$ cat config.mk
export PLATFORM = ihp-sg13g2
export DESIGN_NAME = band_led_sched
export DESIGN_NICKNAME = d
export VERILOG_FILES = /design/src/rtl/band_led_sched.sv
export SDC_FILE = /design/constraint.sdc
export NUM_CORES = 1
export LEC_CHECK = 0
export ABC_AREA = 1
export BUFFER_PORTS_ARGS = -buffer_cell sg13g2_buf_2
export CAP_MARGIN = 20
export CORE_MARGIN = 20
export CORE_UTILIZATION = 60
export DETAILED_ROUTE_END_ITERATION = 10
export GPL_TIMING_DRIVEN = 0
export PLACE_DENSITY_LB_ADDON = 0.25
export SLEW_MARGIN = 25
export SYNTH_ARGS = -nofsm -noshare
export SYNTH_HDL_FRONTEND = slang
export SYNTH_SLANG_ARGS = --single-unit
$ cat constraint.sdc
create_clock -name clk -period 2.5 [get_ports clk]
set_input_delay 0.375 -clock clk [delete_from_list [all_inputs] [get_ports clk]]
set_output_delay 0.375 -clock clk [all_outputs]
set_load 0.02 [all_outputs]
$ cat src/rtl/band_led_sched.sv
// band_led_sched: time-multiplexes one shared mag2therm converter across NUM_BANDS band
// magnitudes. All bands are snapshotted on vld, converted one at a time and published to the
// LED bank together, so a partial update is never visible.
// Optional build macro: PEAK_HOLD_EN (per-band peak hold with a scan-count decay).
module band_led_sched #(
   parameter int unsigned NUM_BANDS = 5,
   parameter int unsigned HOLD_UPD  = 8
) (
   input  logic                     clk,
   input  logic                     rst_n,
   input  logic                     vld,
   input  logic [15*NUM_BANDS-1:0]  band_mag,
   input  logic [8:0]               therm_in,
   output logic [14:0]              mag_sel,
   output logic [9*NUM_BANDS-1:0]   led_bands,
   output logic                     done,
   output logic                     busy
);

   localparam int unsigned IdxW = (NUM_BANDS > 1) ? $clog2(NUM_BANDS) : 1;
   localparam logic [IdxW-1:0] LastIdx = IdxW'(NUM_BANDS - 1);

   // The hold counter is a fixed 8 bits wide, which bounds HOLD_UPD.
   if (NUM_BANDS == 0 || NUM_BANDS > 8 || HOLD_UPD > 255) begin : gen_param_err
      $error("band_led_sched: parameter out of range");
   end

   typedef enum logic [1:0] {StIdle, StLoad, StCapt, StDone} state_e;

   state_e                          state_q, state_d;
   logic [IdxW-1:0]                 idx_q, idx_d;
   logic                            pending_q, pending_d;
   logic [NUM_BANDS-1:0][14:0]      snap_q, snap_d;
   logic [14:0]                     mag_sel_q, mag_sel_d;
   logic [NUM_BANDS-1:0][8:0]       shadow_q, shadow_d;
   logic [NUM_BANDS-1:0][8:0]       led_q, led_d;
`ifdef PEAK_HOLD_EN
   logic [NUM_BANDS-1:0][7:0]       cnt_q, cnt_d;
   logic [8:0]                      half_v;
`endif

   // Next-state logic for the scan sequencer and all datapath registers.
   always_comb begin
      state_d   = state_q;
      idx_d     = idx_q;
      pending_d = pending_q;
      snap_d    = snap_q;
      mag_sel_d = mag_sel_q;
      shadow_d  = shadow_q;
      led_d     = led_q;
`ifdef PEAK_HOLD_EN
      cnt_d     = cnt_q;
      half_v    = '0;
`endif
      // A request that arrives mid-scan is remembered (one deep) for a rescan.
      if (vld && (state_q != StIdle)) begin
         pending_d = 1'b1;
      end

      unique case (state_q)
         StIdle: begin
            if (vld || pending_q) begin
               snap_d    = band_mag;
               idx_d     = '0;
               pending_d = 1'b0;
               state_d   = StLoad;
            end
         end
         StLoad: begin
            mag_sel_d = snap_q[idx_q];
            state_d   = StCapt;
         end
         StCapt: begin
            // therm_in is the converter's response to the registered mag_sel.
            shadow_d[idx_q] = therm_in;
            if (idx_q == LastIdx) begin
               state_d = StDone;
            end else begin
               idx_d   = idx_q + IdxW'(1);
               state_d = StLoad;
            end
         end
         StDone: begin
`ifdef PEAK_HOLD_EN
            for (int b = 0; b < NUM_BANDS; b++) begin
               if (shadow_q[b] >= led_q[b]) begin
                  led_d[b] = shadow_q[b];
                  cnt_d[b] = 8'(HOLD_UPD);
               end else if (cnt_q[b] != 8'd0) begin
                  cnt_d[b] = cnt_q[b] - 8'd1;
               end else begin
                  // Hold expired: fall by one LED per scan, but never below the live code.
                  half_v   = led_q[b] >> 1;
                  led_d[b] = (half_v > shadow_q[b]) ? half_v : shadow_q[b];
               end
            end
`else
            led_d = shadow_q;
`endif
            state_d = StIdle;
         end
         default: state_d = StIdle;
      endcase
   end

   // State and datapath registers; reset aborts any scan without publishing.
   always_ff @(posedge clk or negedge rst_n) begin
      if (!rst_n) begin
         state_q   <= StIdle;
         idx_q     <= '0;
         pending_q <= 1'b0;
         snap_q    <= '0;
         mag_sel_q <= '0;
         shadow_q  <= '0;
         led_q     <= '0;
`ifdef PEAK_HOLD_EN
         cnt_q     <= '0;
`endif
      end else begin
         state_q   <= state_d;
         idx_q     <= idx_d;
         pending_q <= pending_d;
         snap_q    <= snap_d;
         mag_sel_q <= mag_sel_d;
         shadow_q  <= shadow_d;
         led_q     <= led_d;
`ifdef PEAK_HOLD_EN
         cnt_q     <= cnt_d;
`endif
      end
   end

   // Outputs decode directly from registered state, so they are glitch-free.
   always_comb begin
      mag_sel   = mag_sel_q;
      led_bands = led_q;
      done      = (state_q == StDone);
      busy      = (state_q != StIdle);
   end

endmodule

$ cat ihp-sg13g2_excerpts/config.mk
# Excerpt of ihp-sg13g2/config.mk
# The design's config.mk overrides what is set with ?=.
export DONT_USE_CELLS += \
sg13g2_lgcp_1 \
sg13g2_sighold \
sg13g2_slgcp_1 \
sg13g2_dfrbp_2
export IO_PLACER_V ?= Metal2
export IO_PLACER_H ?= Metal3
export CORE_MARGIN ?= 17.5
export PLACE_DENSITY ?= 0.65
export MIN_ROUTING_LAYER    ?= Metal2
export MAX_ROUTING_LAYER    ?= Metal5
$ cat ihp-sg13g2_excerpts/tech.lef
# Excerpt of ihp-sg13g2/lef/sg13g2_tech.lef
LAYER Metal1
  TYPE ROUTING ;
  DIRECTION HORIZONTAL ;
  PITCH 0.42 ;
  WIDTH 0.16 ;
END Metal1
LAYER Metal2
  TYPE ROUTING ;
  DIRECTION VERTICAL ;
  PITCH 0.48 ;
  WIDTH 0.20 ;
END Metal2
LAYER Metal3
  TYPE ROUTING ;
  DIRECTION HORIZONTAL ;
  PITCH 0.42 ;
  WIDTH 0.20 ;
END Metal3
LAYER Metal4
  TYPE ROUTING ;
  DIRECTION VERTICAL ;
  PITCH 0.48 ;
  WIDTH 0.20 ;
END Metal4
LAYER Metal5
  TYPE ROUTING ;
  DIRECTION HORIZONTAL ;
  PITCH 0.42 ;
  WIDTH 0.20 ;
END Metal5
# Excerpt of ihp-sg13g2/lef/sg13g2_stdcell.lef
SITE CoreSite
  CLASS CORE ;
  SIZE 0.48 BY 3.78 ;
END CoreSite
$ cat ihp-sg13g2_excerpts/setRC.tcl
# Excerpt of ihp-sg13g2/setRC.tcl
# kohm/um and pF/um, for estimates until the routed wires are extracted.
set_layer_rc -layer Metal2 -resistance 2.53519E-03 -capacitance 1.69121E-04
set_layer_rc -layer Metal3 -resistance 1.54329E-03 -capacitance 1.82832E-04
set_layer_rc -layer Metal4 -resistance 6.31424E-04 -capacitance 1.66454E-04
set_layer_rc -layer Metal5 -resistance 6.84051E-04 -capacitance 8.57431E-05
set_wire_rc -signal -resistance 2.07259E-03 -capacitance 1.73072E-04
set_wire_rc -clock -resistance 2.48603E-03 -capacitance 1.44812E-04
$ cat ihp-sg13g2_excerpts/cells.lib
/* Parts of the Liberty data used for synthesis and timing (excerpt, values as in the source).
   Cells: for some kinds of gate, the type with the most total area after synthesis (run 1). It also
   covers part of the worst setup path after synthesis (run 1). Some of that path's arcs have their
   delay table, with only the index points near the path's slews and loads. Of an arc's conditions,
   only those that set its delay on the path are kept. Other cells, attributes and tables are
   omitted. */
/* ihp-sg13g2/lib/sg13g2_stdcell_typ_1p20V_25C.lib */
library (sg13g2_stdcell_typ_1p20V_25C) {
  delay_model : table_lookup;
  capacitive_load_unit (1,pf);
  leakage_power_unit : "1pW";
  time_unit : "1ns";
  voltage_unit : "1V";
  nom_temperature : 25;
  nom_voltage : 1.2;
  operating_conditions (sg13g2_stdcell_typ_1p20V_25C) {
    process : 1;
    temperature : 25;
    voltage : 1.2;
  }
  lu_table_template (TIMING_DELAY_7x7ds1) {
    variable_1 : input_net_transition;
    variable_2 : total_output_net_capacitance;
  }
  cell (sg13g2_buf_2) {
    area : 9.072;
    pin (X) {
      direction : "output";
      function : "A";
      max_capacitance : 0.6;
      timing () {
        related_pin : "A";
        timing_sense : positive_unate;
        timing_type : combinational;
        cell_rise (TIMING_DELAY_7x7ds1) {
          index_1 ("0.0186, 0.0966");
          index_2 ("0.001, 0.0468, 0.078");
          values ( \
            "0.0560683, 0.126202, 0.169967", \
            "0.0935084, 0.164723, 0.20844" \
          );
        }
      }
    }
    pin (A) {
      direction : "input";
      capacitance : 0.00261926;
    }
  }
  cell (sg13g2_buf_4) {
    area : 14.5152;
    pin (X) {
      direction : "output";
      function : "A";
      max_capacitance : 1.2;
      timing () {
        related_pin : "A";
        timing_sense : positive_unate;
        timing_type : combinational;
        cell_rise (TIMING_DELAY_7x7ds1) {
          index_1 ("0.0186, 0.0966");
          index_2 ("0.001, 0.0936");
          values ( \
            "0.0708627, 0.146472", \
            "0.112562, 0.189354" \
          );
        }
      }
    }
    pin (A) {
      direction : "input";
      capacitance : 0.00370215;
    }
  }
  cell (sg13g2_dfrbpq_1) {
    area : 48.9888;
    cell_leakage_power : 510.516;
    pin (Q) {
      direction : "output";
      function : "IQ";
      max_capacitance : 0.3;
    }
    pin (CLK) {
      direction : "input";
      capacitance : 0.00276968;
    }
    pin (D) {
      direction : "input";
      capacitance : 0.00141962;
    }
    pin (RESET_B) {
      direction : "input";
      capacitance : 0.00508666;
    }
    ff (IQ,IQN) {
      clear : "RESET_B'";
      clocked_on : "CLK";
      next_state : "D";
    }
  }
  cell (sg13g2_inv_1) {
    area : 5.4432;
    pin (Y) {
      direction : "output";
      function : "!(A)";
      max_capacitance : 0.3;
      timing () {
        related_pin : "A";
        timing_sense : negative_unate;
        timing_type : combinational;
        cell_rise (TIMING_DELAY_7x7ds1) {
          index_1 ("0.0186, 0.0966");
          index_2 ("0.001, 0.0234");
          values ( \
            "0.0205647, 0.0848969", \
            "0.0398334, 0.127379" \
          );
        }
      }
    }
    pin (A) {
      direction : "input";
      capacitance : 0.00286745;
    }
  }
  cell (sg13g2_mux2_1) {
    area : 18.144;
    cell_leakage_power : 246.339;
    pin (X) {
      direction : "output";
      function : "(!S*A0)+(S*A1)";
      max_capacitance : 0.3;
      timing () {
        related_pin : "S";
        timing_sense : negative_unate;
        timing_type : combinational;
        when : "(A0 * !A1)";
        cell_fall (TIMING_DELAY_7x7ds1) {
          index_1 ("0.0186, 0.0966, 0.174");
          index_2 ("0.001, 0.0234");
          values ( \
            "0.138607, 0.204684", \
            "0.171992, 0.237997", \
            "0.193266, 0.259153" \
          );
        }
      }
    }
    pin (A0) {
      direction : "input";
      capacitance : 0.00278055;
    }
    pin (A1) {
      direction : "input";
      capacitance : 0.00288461;
    }
    pin (S) {
      direction : "input";
      capacitance : 0.00505031;
    }
  }
  cell (sg13g2_nand2_1) {
    area : 7.2576;
    cell_leakage_power : 81.2456;
    pin (Y) {
      direction : "output";
      function : "!(A*B)";
      max_capacitance : 0.3;
      timing () {
        related_pin : "A";
        timing_sense : negative_unate;
        timing_type : combinational;
        cell_rise (TIMING_DELAY_7x7ds1) {
          index_1 ("0.0186, 0.0966, 0.174");
          index_2 ("0.001, 0.0234");
          values ( \
            "0.022718, 0.0868603", \
            "0.0437056, 0.129513", \
            "0.0541793, 0.163308" \
          );
        }
        cell_fall (TIMING_DELAY_7x7ds1) {
          index_1 ("0.0186, 0.0966");
          index_2 ("0.001, 0.0234");
          values ( \
            "0.0301493, 0.124142", \
            "0.0529312, 0.165599" \
          );
        }
      }
    }
    pin (A) {
      direction : "input";
      capacitance : 0.00288593;
    }
    pin (B) {
      direction : "input";
      capacitance : 0.00297812;
    }
  }
  cell (sg13g2_o21ai_1) {
    area : 9.072;
    cell_leakage_power : 126.64;
    pin (Y) {
      direction : "output";
      function : "!((A1+A2)*B1)";
      max_capacitance : 0.3;
    }
    pin (A1) {
      direction : "input";
      capacitance : 0.00337155;
    }
    pin (A2) {
      direction : "input";
      capacitance : 0.0033406;
    }
    pin (B1) {
      direction : "input";
      capacitance : 0.00320963;
    }
  }
}
Cells and area after synthesis (run 1), for the excerpt's cell types
{"cell": "dfrbpq_1", "n": 186, "area_um2": 9111.9}
{"cell": "mux2_1", "n": 95, "area_um2": 1723.7}
{"cell": "nand2_1", "n": 152, "area_um2": 1103.2}
{"cell": "o21ai_1", "n": 71, "area_um2": 644.1}
{"cell": "inv_1", "n": 42, "area_um2": 228.6}
{"cell": "buf_4", "n": 15, "area_um2": 217.7}
{"cell": "buf_2", "n": 12, "area_um2": 108.9}
{"cell": "types not in the excerpt (14)", "n": 132, "area_um2": 1237.4}
{"cell": "total", "n": 705, "area_um2": 14375.5}

Cell delays on the worst setup path before layout (run 1)
No wires, ideal clock.
{"block": "synth_path_start", "path_type": "input -> register", "port_arrival_ns": 0.3750}
{"cell": "inv_1", "arc": "A to Y", "edges": "fall to rise", "input_slew_ns": 0.0000, "output_load_pF": 0.0029, "arc_delay_ns": 0.0210, "out_arrival_ns": 0.3960}
{"cell": "nand2_1", "arc": "A to Y", "edges": "rise to fall", "input_slew_ns": 0.0164, "output_load_pF": 0.0057, "arc_delay_ns": 0.0489, "out_arrival_ns": 0.4450}
{"cell": "nand2_1", "arc": "A to Y", "edges": "fall to rise", "input_slew_ns": 0.0439, "output_load_pF": 0.0060, "arc_delay_ns": 0.0453, "out_arrival_ns": 0.4903}
{"cell": "buf_2", "arc": "A to X", "edges": "rise to rise", "input_slew_ns": 0.0416, "output_load_pF": 0.0362, "arc_delay_ns": 0.1213, "out_arrival_ns": 0.6116}
{"cell": "buf_4", "arc": "A to X", "edges": "rise to rise", "input_slew_ns": 0.0839, "output_load_pF": 0.0510, "arc_delay_ns": 0.1471, "out_arrival_ns": 0.7587}
{"cell": "mux2_1", "arc": "S to X", "edges": "rise to fall", "input_slew_ns": 0.0681, "output_load_pF": 0.0014, "arc_delay_ns": 0.1611, "out_arrival_ns": 0.9198}
{"block": "synth_capture", "t_arrival_ns": 0.9198, "required_time_ns": 2.3783, "slack_ns": 1.4585}

==> reports/metrics.csv, run 1 <==
metric;value;unit
critPathSlowestCell;buf_1;
post-cts-setup-buffers;0;
crit_chain;nand2_1 -> buf_2 -> buf_1 -> buf_1 -> buf_1 -> inv_1 -> buf_2;
layout_common_cells;dfrbpq_1 (186), buf_2 (160), nand2_1 (152), mux2_1 (95), buf_1 (76);
vias;5834;
cts_buffers;49;
die_h;194.8;µm
dp.cells;921;
yosys-mux-area-fraction;11.99;%
firstDrtPassIters;4;
initial_core_util;61.51;%
drive_above_1_share;24.80;%
ant_nets;0;
reg2reg_from;idx_q[0];
cts_sinks;186;
total_power;12.42;mW
crit_start;state_q[1];
critPathMostFrequentCell;buf_1;
synth-simple-area-share;11.59;%
top_usage_layer;Metal2;
slew_viol_final;0;
syn_nets;792;
power_density;699.9;nW/µm²
syn_avg_cell_area;20.39;µm²
synth_top_area_share;63.39;%
metal4_usage;0.3140;%
core;23370;µm²
leakage;509.9;nW
grt_first_pass_wirelength;45170;µm
ys_seq_elements;186;
grtUsagemetal3;14.94;%
clk_latency;0.37;ns
cp-end-kind;output pin;
antenna_found_initial;0;
synth_comb_area_leader;multiplexers;
fin_nets;1059;
cp.arrival;1.49;ns
grtUsageTotal;10.40;%
clock.fmax;0.5349;GHz
clk_transition_reported_paths;0.03;ns
postCtsHoldBufs;0;
holdWs;0.1797;ns
path_class;flip-flop to output pin;
startpoint_type;flip-flop;
dpl.hpwl;22940;µm
post_dp_cell_area;16210;µm²
place_ws;0.7675;ns
clk_path_buf_depth;3;
status;finished with violations;
wl;29280;µm
viasPerCell;5.977;
grt_start_max_net_pins;17;
ys_seq_area_share;63.39;%
min_period;1.869;ns
fin_worst_skew;0.004212;ns
htreeDepth;5;
metal2_usage;27.90;%
dieArea;37940;µm²
syn_to_final_growth;23.46;%
fin_cells;976;
die_w;194.8;µm
syn_area;14380;µm²
drt-initial-drc-count;300;
final_cell_area;17750;µm²
synthTopCellsByArea;dfrbpq_1 (63%), mux2_1 (12%), nand2_1 (7.7%);
critical-path-max-stage-delay;0.23;ns
max_cap_viol_count;0;
synthXorXnorAreaFrac;0;%
grt_overflow;0;
rsz0062_at_grt;no;
row_count;40;
cts_root_buf;buf_8;
tap-cell-count;0;
cp.required;2.12;ns
synth_cells;705;
finalHoldViolations;0;
setup_viol;0;
yosys_warnings;1;
hp-class;input pin to flip-flop;
place.gp.congestion;0.5738;
finalCritPeriodShare;74.77;%
grt_pass1_vias;6183;
worst_path_dominant_cell_family;buffers and inverters;
num_io_pins;149;
drv_fanout;1;
path_buf_inv;6;
failed_checks;fanout limit;
routedWlPerCell;30.00;µm
holdCritStartpoint;therm_in[5];
ys_types;21;
synth_compound_area_share;7.320;%
ir_drop;0.01412;V
antenna_cells;0;
ctsResizeCount;0;
worstMarginPinSlew;0.3171;ns
cts_tree;built;
layout_commonest_cell;dfrbpq_1;
max-slew-margin-rel;87.36;%
cp_max_fo;8;
route.detailed.drc;0;
timing.final.ws_setup;0.6307;ns
portBuffers;148;
yosysTopAreaCell;dfrbpq_1;
-- cells in the mapped netlist --
| master | count |
|---|---|
| nor3_2 | 2 |
| nor3_1 | 1 |
| buf_4 | 15 |
| a21oi_1 | 45 |
| inv_2 | 4 |
| nor2_2 | 3 |
| inv_1 | 42 |
| nand2_2 | 3 |
| nand3_1 | 7 |
| buf_16 | 2 |
| inv_8 | 1 |
| nand2_1 | 152 |
| buf_1 | 8 |
| nand2b_1 | 1 |
| buf_2 | 12 |
| dfrbpq_1 | 186 |
| nand3b_1 | 1 |
| mux2_1 | 95 |
| o21ai_1 | 71 |
| buf_8 | 3 |
| nor2_1 | 51 |
-- cell families (layout without fill, tap and decap cells) --
| family | Yosys count | in the layout |
|---|---|---|
| AO/OA/AOI/OAI | 116 | 116 |
| flip-flops | 186 | 186 |
| AND/OR/NAND/NOR | 221 | 221 |
| buffers and inverters | 87 | 358 |
| multiplexers | 95 | 95 |
-- registers in the layout, indices dropped and copies added, names as in the netlist --
register,cells
mag_sel,15
idx_q,3
state_q,2
pending_q,1
led_bands,45
shadow_q,45
snap_q,75
-- metal layers --
layer	share of wire (%)	vias up	routed length, µm
Metal5	0.010	-	3
Metal4	4.9	2	1433
Metal3	41	151	11910
Metal2	54	2663	15940
Metal1	-	3018	-
-- final cells by class --
cell class	instances	area, µm²
Buffer	40	546.1
Clock buffer	49	1504
Clock inverter	6	32.66
Fill cell	898	5621
Inverter	47	275.8
Multi-Input combinational cell	432	4442
Sequential cell	186	9112
Timing Repair Buffer	216	1836
-- path summary, 6_finish.rpt --
path	end	slack (ns)	cells after the start
max	done	0.63	7
min	shadow_q[32]	0.18	3
max reg2reg	shadow_q[7]	0.96	11
min reg2reg	shadow_q[44]	0.29	2
max in group asynchronous	shadow_q[12]	1.18	6
min in group asynchronous	state_q[0]	0.56	3
-- per-stage QoR --
step,util (%),TNS (ns)
after CTS,75.95,0
after floorplan,-,0
after global routing,75.95,0
final,75.95,0
after detailed placement,69.37,0
after global placement,67.26,-33.33
-- worst min-delay path, cell delays in order --
cell and delay [ns]:
buf_2 0.06, nand2_1 0.04, o21ai_1 0.04
-- power breakdown --
group	internal, mW	switching [mW]	total [mW]
registers	6.07	0.489	6.56
clock network	1.90	0.916	2.82
logic	1.43	1.62	3.04
total	9.40	3.02	12.4
(Power assumes the default switching activity.)
==> run 2, diff against run 1 <==
- ABC_AREA: 1 -> 0
- CORE_UTILIZATION: 60 -> 55
- clock period: 2.5 -> 1.8 ns (I/O delays scaled with it)
==> run 2 against run 1 <==
The run still ends with fanout limit unresolved. Register-to-register slack worse by 0.79 ns. Sequential share of layout area up 0.55 points. Worst setup slack worse by 0.48 ns. Final cell count decreased by 19%. Clock skew increased by 0.0025 ns. Non-clock buffer count fell by 11. Die area rose by 6.3%. Synthesized area fell by 1.1%. Flip-flop and latch count unchanged. Synthesized cell count fell by 26%.
==> reports/metrics.csv, run 2 <==
metric;value;unit
leakage;619.8;nW
ys_types;27;
clk_path_buf_depth;3;
fin_nets;872;
fin_worst_skew;0.006723;ns
power_density;1033;nW/µm²
grt_first_pass_wirelength;41670;µm
cp-end-kind;output pin;
clk_transition_reported_paths;0.03;ns
yosysMostFrequentCell;dfrbpq_1;
ir_drop;0.009791;V
finalHoldViolations;0;
timing.final.ws_setup;0.1517;ns
ys_seq_area_share;64.07;%
grtUsagemetal3;14.91;%
yosysTopAreaCell;dfrbpq_1;
startpoint_type;flip-flop;
grt_start_max_net_pins;17;
synth_commonest_cells;dfrbpq_1 (186), mux2_1 (178), a21oi_1 (27);
cp.arrival;1.38;ns
cts_tree;built;
cp_max_fo;8;
largest_reg_flops;75;
synthTopCellsByArea;dfrbpq_1 (64%), mux2_1 (23%), buf_16 (2.6%);
metal2_usage;23.73;%
failed_checks;fanout limit;
num_io_pins;149;
ant_nets;0;
layout_commonest_cell;dfrbpq_1;
vias;5013;
slew_viol_final;0;
grt_overflow;0;
htreeDepth;5;
total_power;18.14;mW
cp.required;1.53;ns
clk_latency;0.37;ns
dieArea;40320;µm²
place_ws;0.01869;ns
die_h;200.8;µm
syn_avg_cell_area;27.14;µm²
drive_above_1_share;30.29;%
metal4_usage;0;%
drt-initial-drc-count;245;
route.detailed.drc;0;
cts_buffers;49;
max_cap_viol_count;0;
syn_area;14220;µm²
cts_sinks;186;
portBuffers;148;
clock.fmax;0.6067;GHz
core;24850;µm²
antenna_cells;0;
drv_fanout;1;
cts_root_buf;buf_8;
dpl.hpwl;21750;µm
path_class;flip-flop to output pin;
grtUsageTotal;9.426;%
initial_core_util;57.24;%
worstMarginPinSlew;0.3319;ns
fillers;1006;
synth_cells;524;
yosys_warnings;1;
syn_nets;611;
finalCritPeriodShare;91.57;%
layout_common_cells;dfrbpq_1 (186), mux2_1 (178), buf_2 (167), buf_1 (65), buf_8 (36);
reg2reg_slack;0.17;ns
die_w;200.8;µm
rsz0062_at_grt;no;
status;finished with violations;
setup_viol;0;
grt_pass1_vias;5509;
hp-class;input pin to flip-flop;
tap-cell-count;0;
place.gp.congestion;0.5596;
ys_seq_elements;186;
antenna_found_initial;0;
syn_to_final_growth;23.49;%
row_count;41;
firstDrtPassIters;4;
synth_top_area_share;64.07;%
top_usage_layer;Metal2;
max-slew-margin-rel;86.77;%
min_period;1.648;ns
viasPerCell;6.354;
routedWlPerCell;35.55;µm
wl;28050;µm
regMostFlops;snap_q;
ys.flop_type;dfrbpq_1;
==> run 2: cell types whose count changed after synthesis, sizes merged, moves of 18 or more <==
| cell | change |
|---|---|
| o21ai | -68 |
| inv | -43 |
| nor2 | -32 |
| mux2 | +88 |
| a21oi | -18 |
| nand2 | -139 |
==> run 2: cell families after synthesis <==
group | count (synthesis) | share of synthesized area [%]
flops | 186 | 64.07
mux | 183 | 23.41
simple gates | 69 | 4.159
compound gates | 45 | 3.445
buf+inv | 39 | 4.708
xor+xnor | 2 | 0.2041
==> run 2: power breakdown <==
part / total (mW) / internal, mW / switching (mW)
combinational: 5.01 / 2.85 / 2.16
clock: 3.92 / 2.65 / 1.28
sequential: 9.21 / 8.49 / 0.717
==> run 2: critical path, stage by stage (launching register included) <==
cell      delay, ns
dfrbpq_1       0.20
buf_16         0.09
nand2_1        0.04
buf_2          0.10
buf_2          0.15
buf_2          0.14
buf_4          0.15
inv_1          0.04
buf_2          0.10
==> run 2: final cells by class <==
class / instances / area, µm² / share of cell area [%]
Sequential cell: 186 / 9112 / 51.89
Multi-Input combinational cell: 299 / 4440 / 25.28
Timing Repair Buffer: 210 / 1804 / 10.27
Clock buffer: 49 / 1504 / 8.565
Buffer: 35 / 645.9 / 3.678
Clock inverter: 6 / 32.66 / 0.1860
Inverter: 4 / 23.59 / 0.1343
==> run 2: path summary, 6_finish.rpt <==
check / cells after the start / end / start
min in group asynchronous: 2 / snap_q[61] / rst_n
max in group asynchronous: 5 / snap_q[47] / rst_n
min: 2 / snap_q[27] / band_mag[27]
max: 8 / done / state_q[1]
max reg2reg: 9 / snap_q[73] / state_q[0]
min reg2reg: 2 / mag_sel[1] / mag_sel[1]
==> run 2: through the flow <==
| step | cell area, µm² | util (%) | hold WS, ns | TNS, ns | cells |
|---|---|---|---|---|---|
| after global placement | 15560 | 62.64 | 0.2971 | -145.50 | 672 |
| final | 17560 | 70.68 | 0.08878 | 0 | 789 |
| after floorplan | 14220 | - | 0.2976 | 0 | 524 |
| after detailed placement | 16010 | 64.45 | 0.2981 | 0 | 734 |
| after CTS | 17560 | 70.66 | 0.06983 | 0 | 789 |
| after global routing | 17560 | 70.68 | 0.06115 | 0 | 789 |
==> run 2: metal layers <==
layer / vias up / wire length [µm]
Metal1: 2545 / -
Metal2: 2410 / 14980
Metal3: 58 / 12630
Metal4: 0 / 431
Metal5: - / 0
==> run 2: what timing repair did <==
| action | 4_1_cts | 5_1_grt |
|---|---|---|
| setup buffers | 0 | 0 |
| resized for setup | 3 | 1 |
| setup endpoints to repair | 3 | 1 |
| cloned | 0 | 0 |
| hold buffers | 0 | 0 |
==> run 3, diff against run 2 <==
- SETUP_SLACK_MARGIN: default -> 0.2
==> run 3 against run 2 <==
The flow still finishes with violations (fanout limit). Flip-flop and latch count did not move. Hold slack worse by 0.0016 ns. Clock skew about the same. Worst setup slack improved by 0.14 ns. Highest routed layer unchanged.
==> reports/metrics.csv, run 3 (synthesis gave the netlist of run 2 again) <==
metric;value;unit
route.detailed.drc;0;
path_class;flip-flop to flip-flop;
cts_sinks;186;
cp-end-kind;flip-flop;
row_count;41;
slew_viol_final;0;
cp_max_fo;8;
cts_tree;built;
final_cell_area;17600;µm²
layout_commonest_cell;dfrbpq_1;
drive_above_1_share;31.05;%
leakage;619.2;nW
grt_overflow;0;
p_switching;4.164;mW
viasPerCell;6.326;
core;24850;µm²
combPwrFrac;27.8;%
clkPwrFrac;21.6;%
htreeDepth;5;
status;finished with violations;
num_io_pins;149;
syn_to_final_growth;23.77;%
cts_buffers;49;
regMostFlops;snap_q;
p_sw_share;22.90;%
cts_root_buf;buf_8;
portBuffers;148;
min_period;1.505;ns
ir_drop;0.009781;V
drt-initial-drc-count;234;
dieArea;40320;µm²
postCtsHoldBufs;0;
hp-class;input pin to flip-flop;
holdCritStartpoint;band_mag[27];
timing.rr.end;snap_q[57];
layout_common_cells;dfrbpq_1 (184), mux2_1 (178), buf_2 (169), buf_1 (61), buf_8 (38);
dpl.hpwl;21750;µm
fin_cells;789;
p_seq_share;50.7;%
worstMarginPinSlew;0.3258;ns
whs_path_depth;2;
grt_start_max_net_pins;17;
firstDrtPassIters;4;
initial_core_util;57.24;%
failed_checks;fanout limit;
cp.required;2.05;ns
fin_nets;872;
startpoint_type;flip-flop;
place.gp.congestion;0.5596;
cp.arrival;1.76;ns
tap-cell-count;0;
antenna_found_initial;0;
grt_pass1_vias;5506;
die_h;200.8;µm
vias;4991;
power_density;1033;nW/µm²
clk_latency;0.37;ns
clk_transition_reported_paths;0.03;ns
reg2reg_from;state_q[0];
post_dp_cell_area;16010;µm²
setup_viol;0;
grt_first_pass_wirelength;41710;µm
ant_nets;0;
die_w;200.8;µm
intPower;14.02;mW
min_to;snap_q[27];
max_cap_viol_count;0;
clock.fmax;0.6646;GHz
drv_fanout;1;
finalHoldViolations;0;
rr_worst_depth;9;
antenna_cells;0;
routedWlPerCell;35.60;µm
wl;28090;µm
reg2reg_slack;0.30;ns
largest_reg_flops;75;
grtUsageTotal;9.433;%
dp.cells;734;
rsz0062_at_grt;no;
fin_worst_skew;0.007029;ns
clk_path_buf_depth;3;
max-slew-margin-rel;87.01;%
finalCritPeriodShare;83.59;%
run 3: critical path, cell delays in order (launching register included):
cell and delay [ns]:
dfrbpq_2 0.19, buf_16 0.08, nor2_2 0.08, inv_2 0.05, nor2_2 0.17, buf_16 0.13
buf_2 0.20, buf_16 0.13, buf_2 0.15, mux2_1 0.20
run 3: what timing repair did:
| action | in CTS | in global routing |
|---|---|---|
| setup endpoints to repair | 26 | 1 |
| cloned | 0 | 0 |
| setup buffers | 0 | 0 |
| endpoints found under the hold margin | 0 | 0 |
| resized for setup | 10 | 4 |
run 3: how the worst max path moves through the flow:
stage                     startpoint             to  cells past startpoint
after global placement         rst_n  led_bands[29]                      1
after CTS                 state_q[0]           done                      8
final                     state_q[0]     snap_q[57]                      9
after floorplan           state_q[0]     snap_q[60]                      7
after detailed placement  state_q[0]     snap_q[73]                      9
after global routing      state_q[1]           done                      8
run 3: final cells by class:
type | count | area, µm²
Multi-Input combinational cell | 299 | 4440
Sequential cell | 186 | 9116
Clock buffer | 49 | 1504
Fill cell | 999 | 7245
Clock inverter | 6 | 32.66
Buffer | 35 | 651.4
Inverter | 4 | 23.59
Timing Repair Buffer | 210 | 1834
run 3: routing by layer:
metal,vias up,wire length (µm),GRT usage [%]
Metal5,-,0,0
Metal4,0,239,0
Metal3,47,12540,14.92
Metal2,2398,15310,23.75
Metal1,2546,-,-
run 3: per-stage QoR:
stage	util [%]	hold slack, ns	total power, mW	setup slack, ns	TNS (ns)
2_1_floorplan	-	0.2976	12.57	0.7548	0
3_3_place_gp	62.64	0.2971	13.95	-0.8285	-145.50
3_5_place_dp	64.45	0.2981	14.28	0.01869	0
4_1_cts	70.77	0.06983	18.24	0.1998	0
5_1_grt	70.84	0.06115	18.90	0.2163	0
6_report	70.84	0.08716	18.18	0.2954	0
run 3: power by group through the flow:
stage	Combinational (mW)	Clock (mW)	Sequential, mW
final	5.05	3.92	9.21
after global routing	5.42	4.10	9.38
after CTS	5.08	3.94	9.22
after detailed placement	5.02	0	9.26
after global placement	4.71	0	9.23
after floorplan	3.18	0	9.39
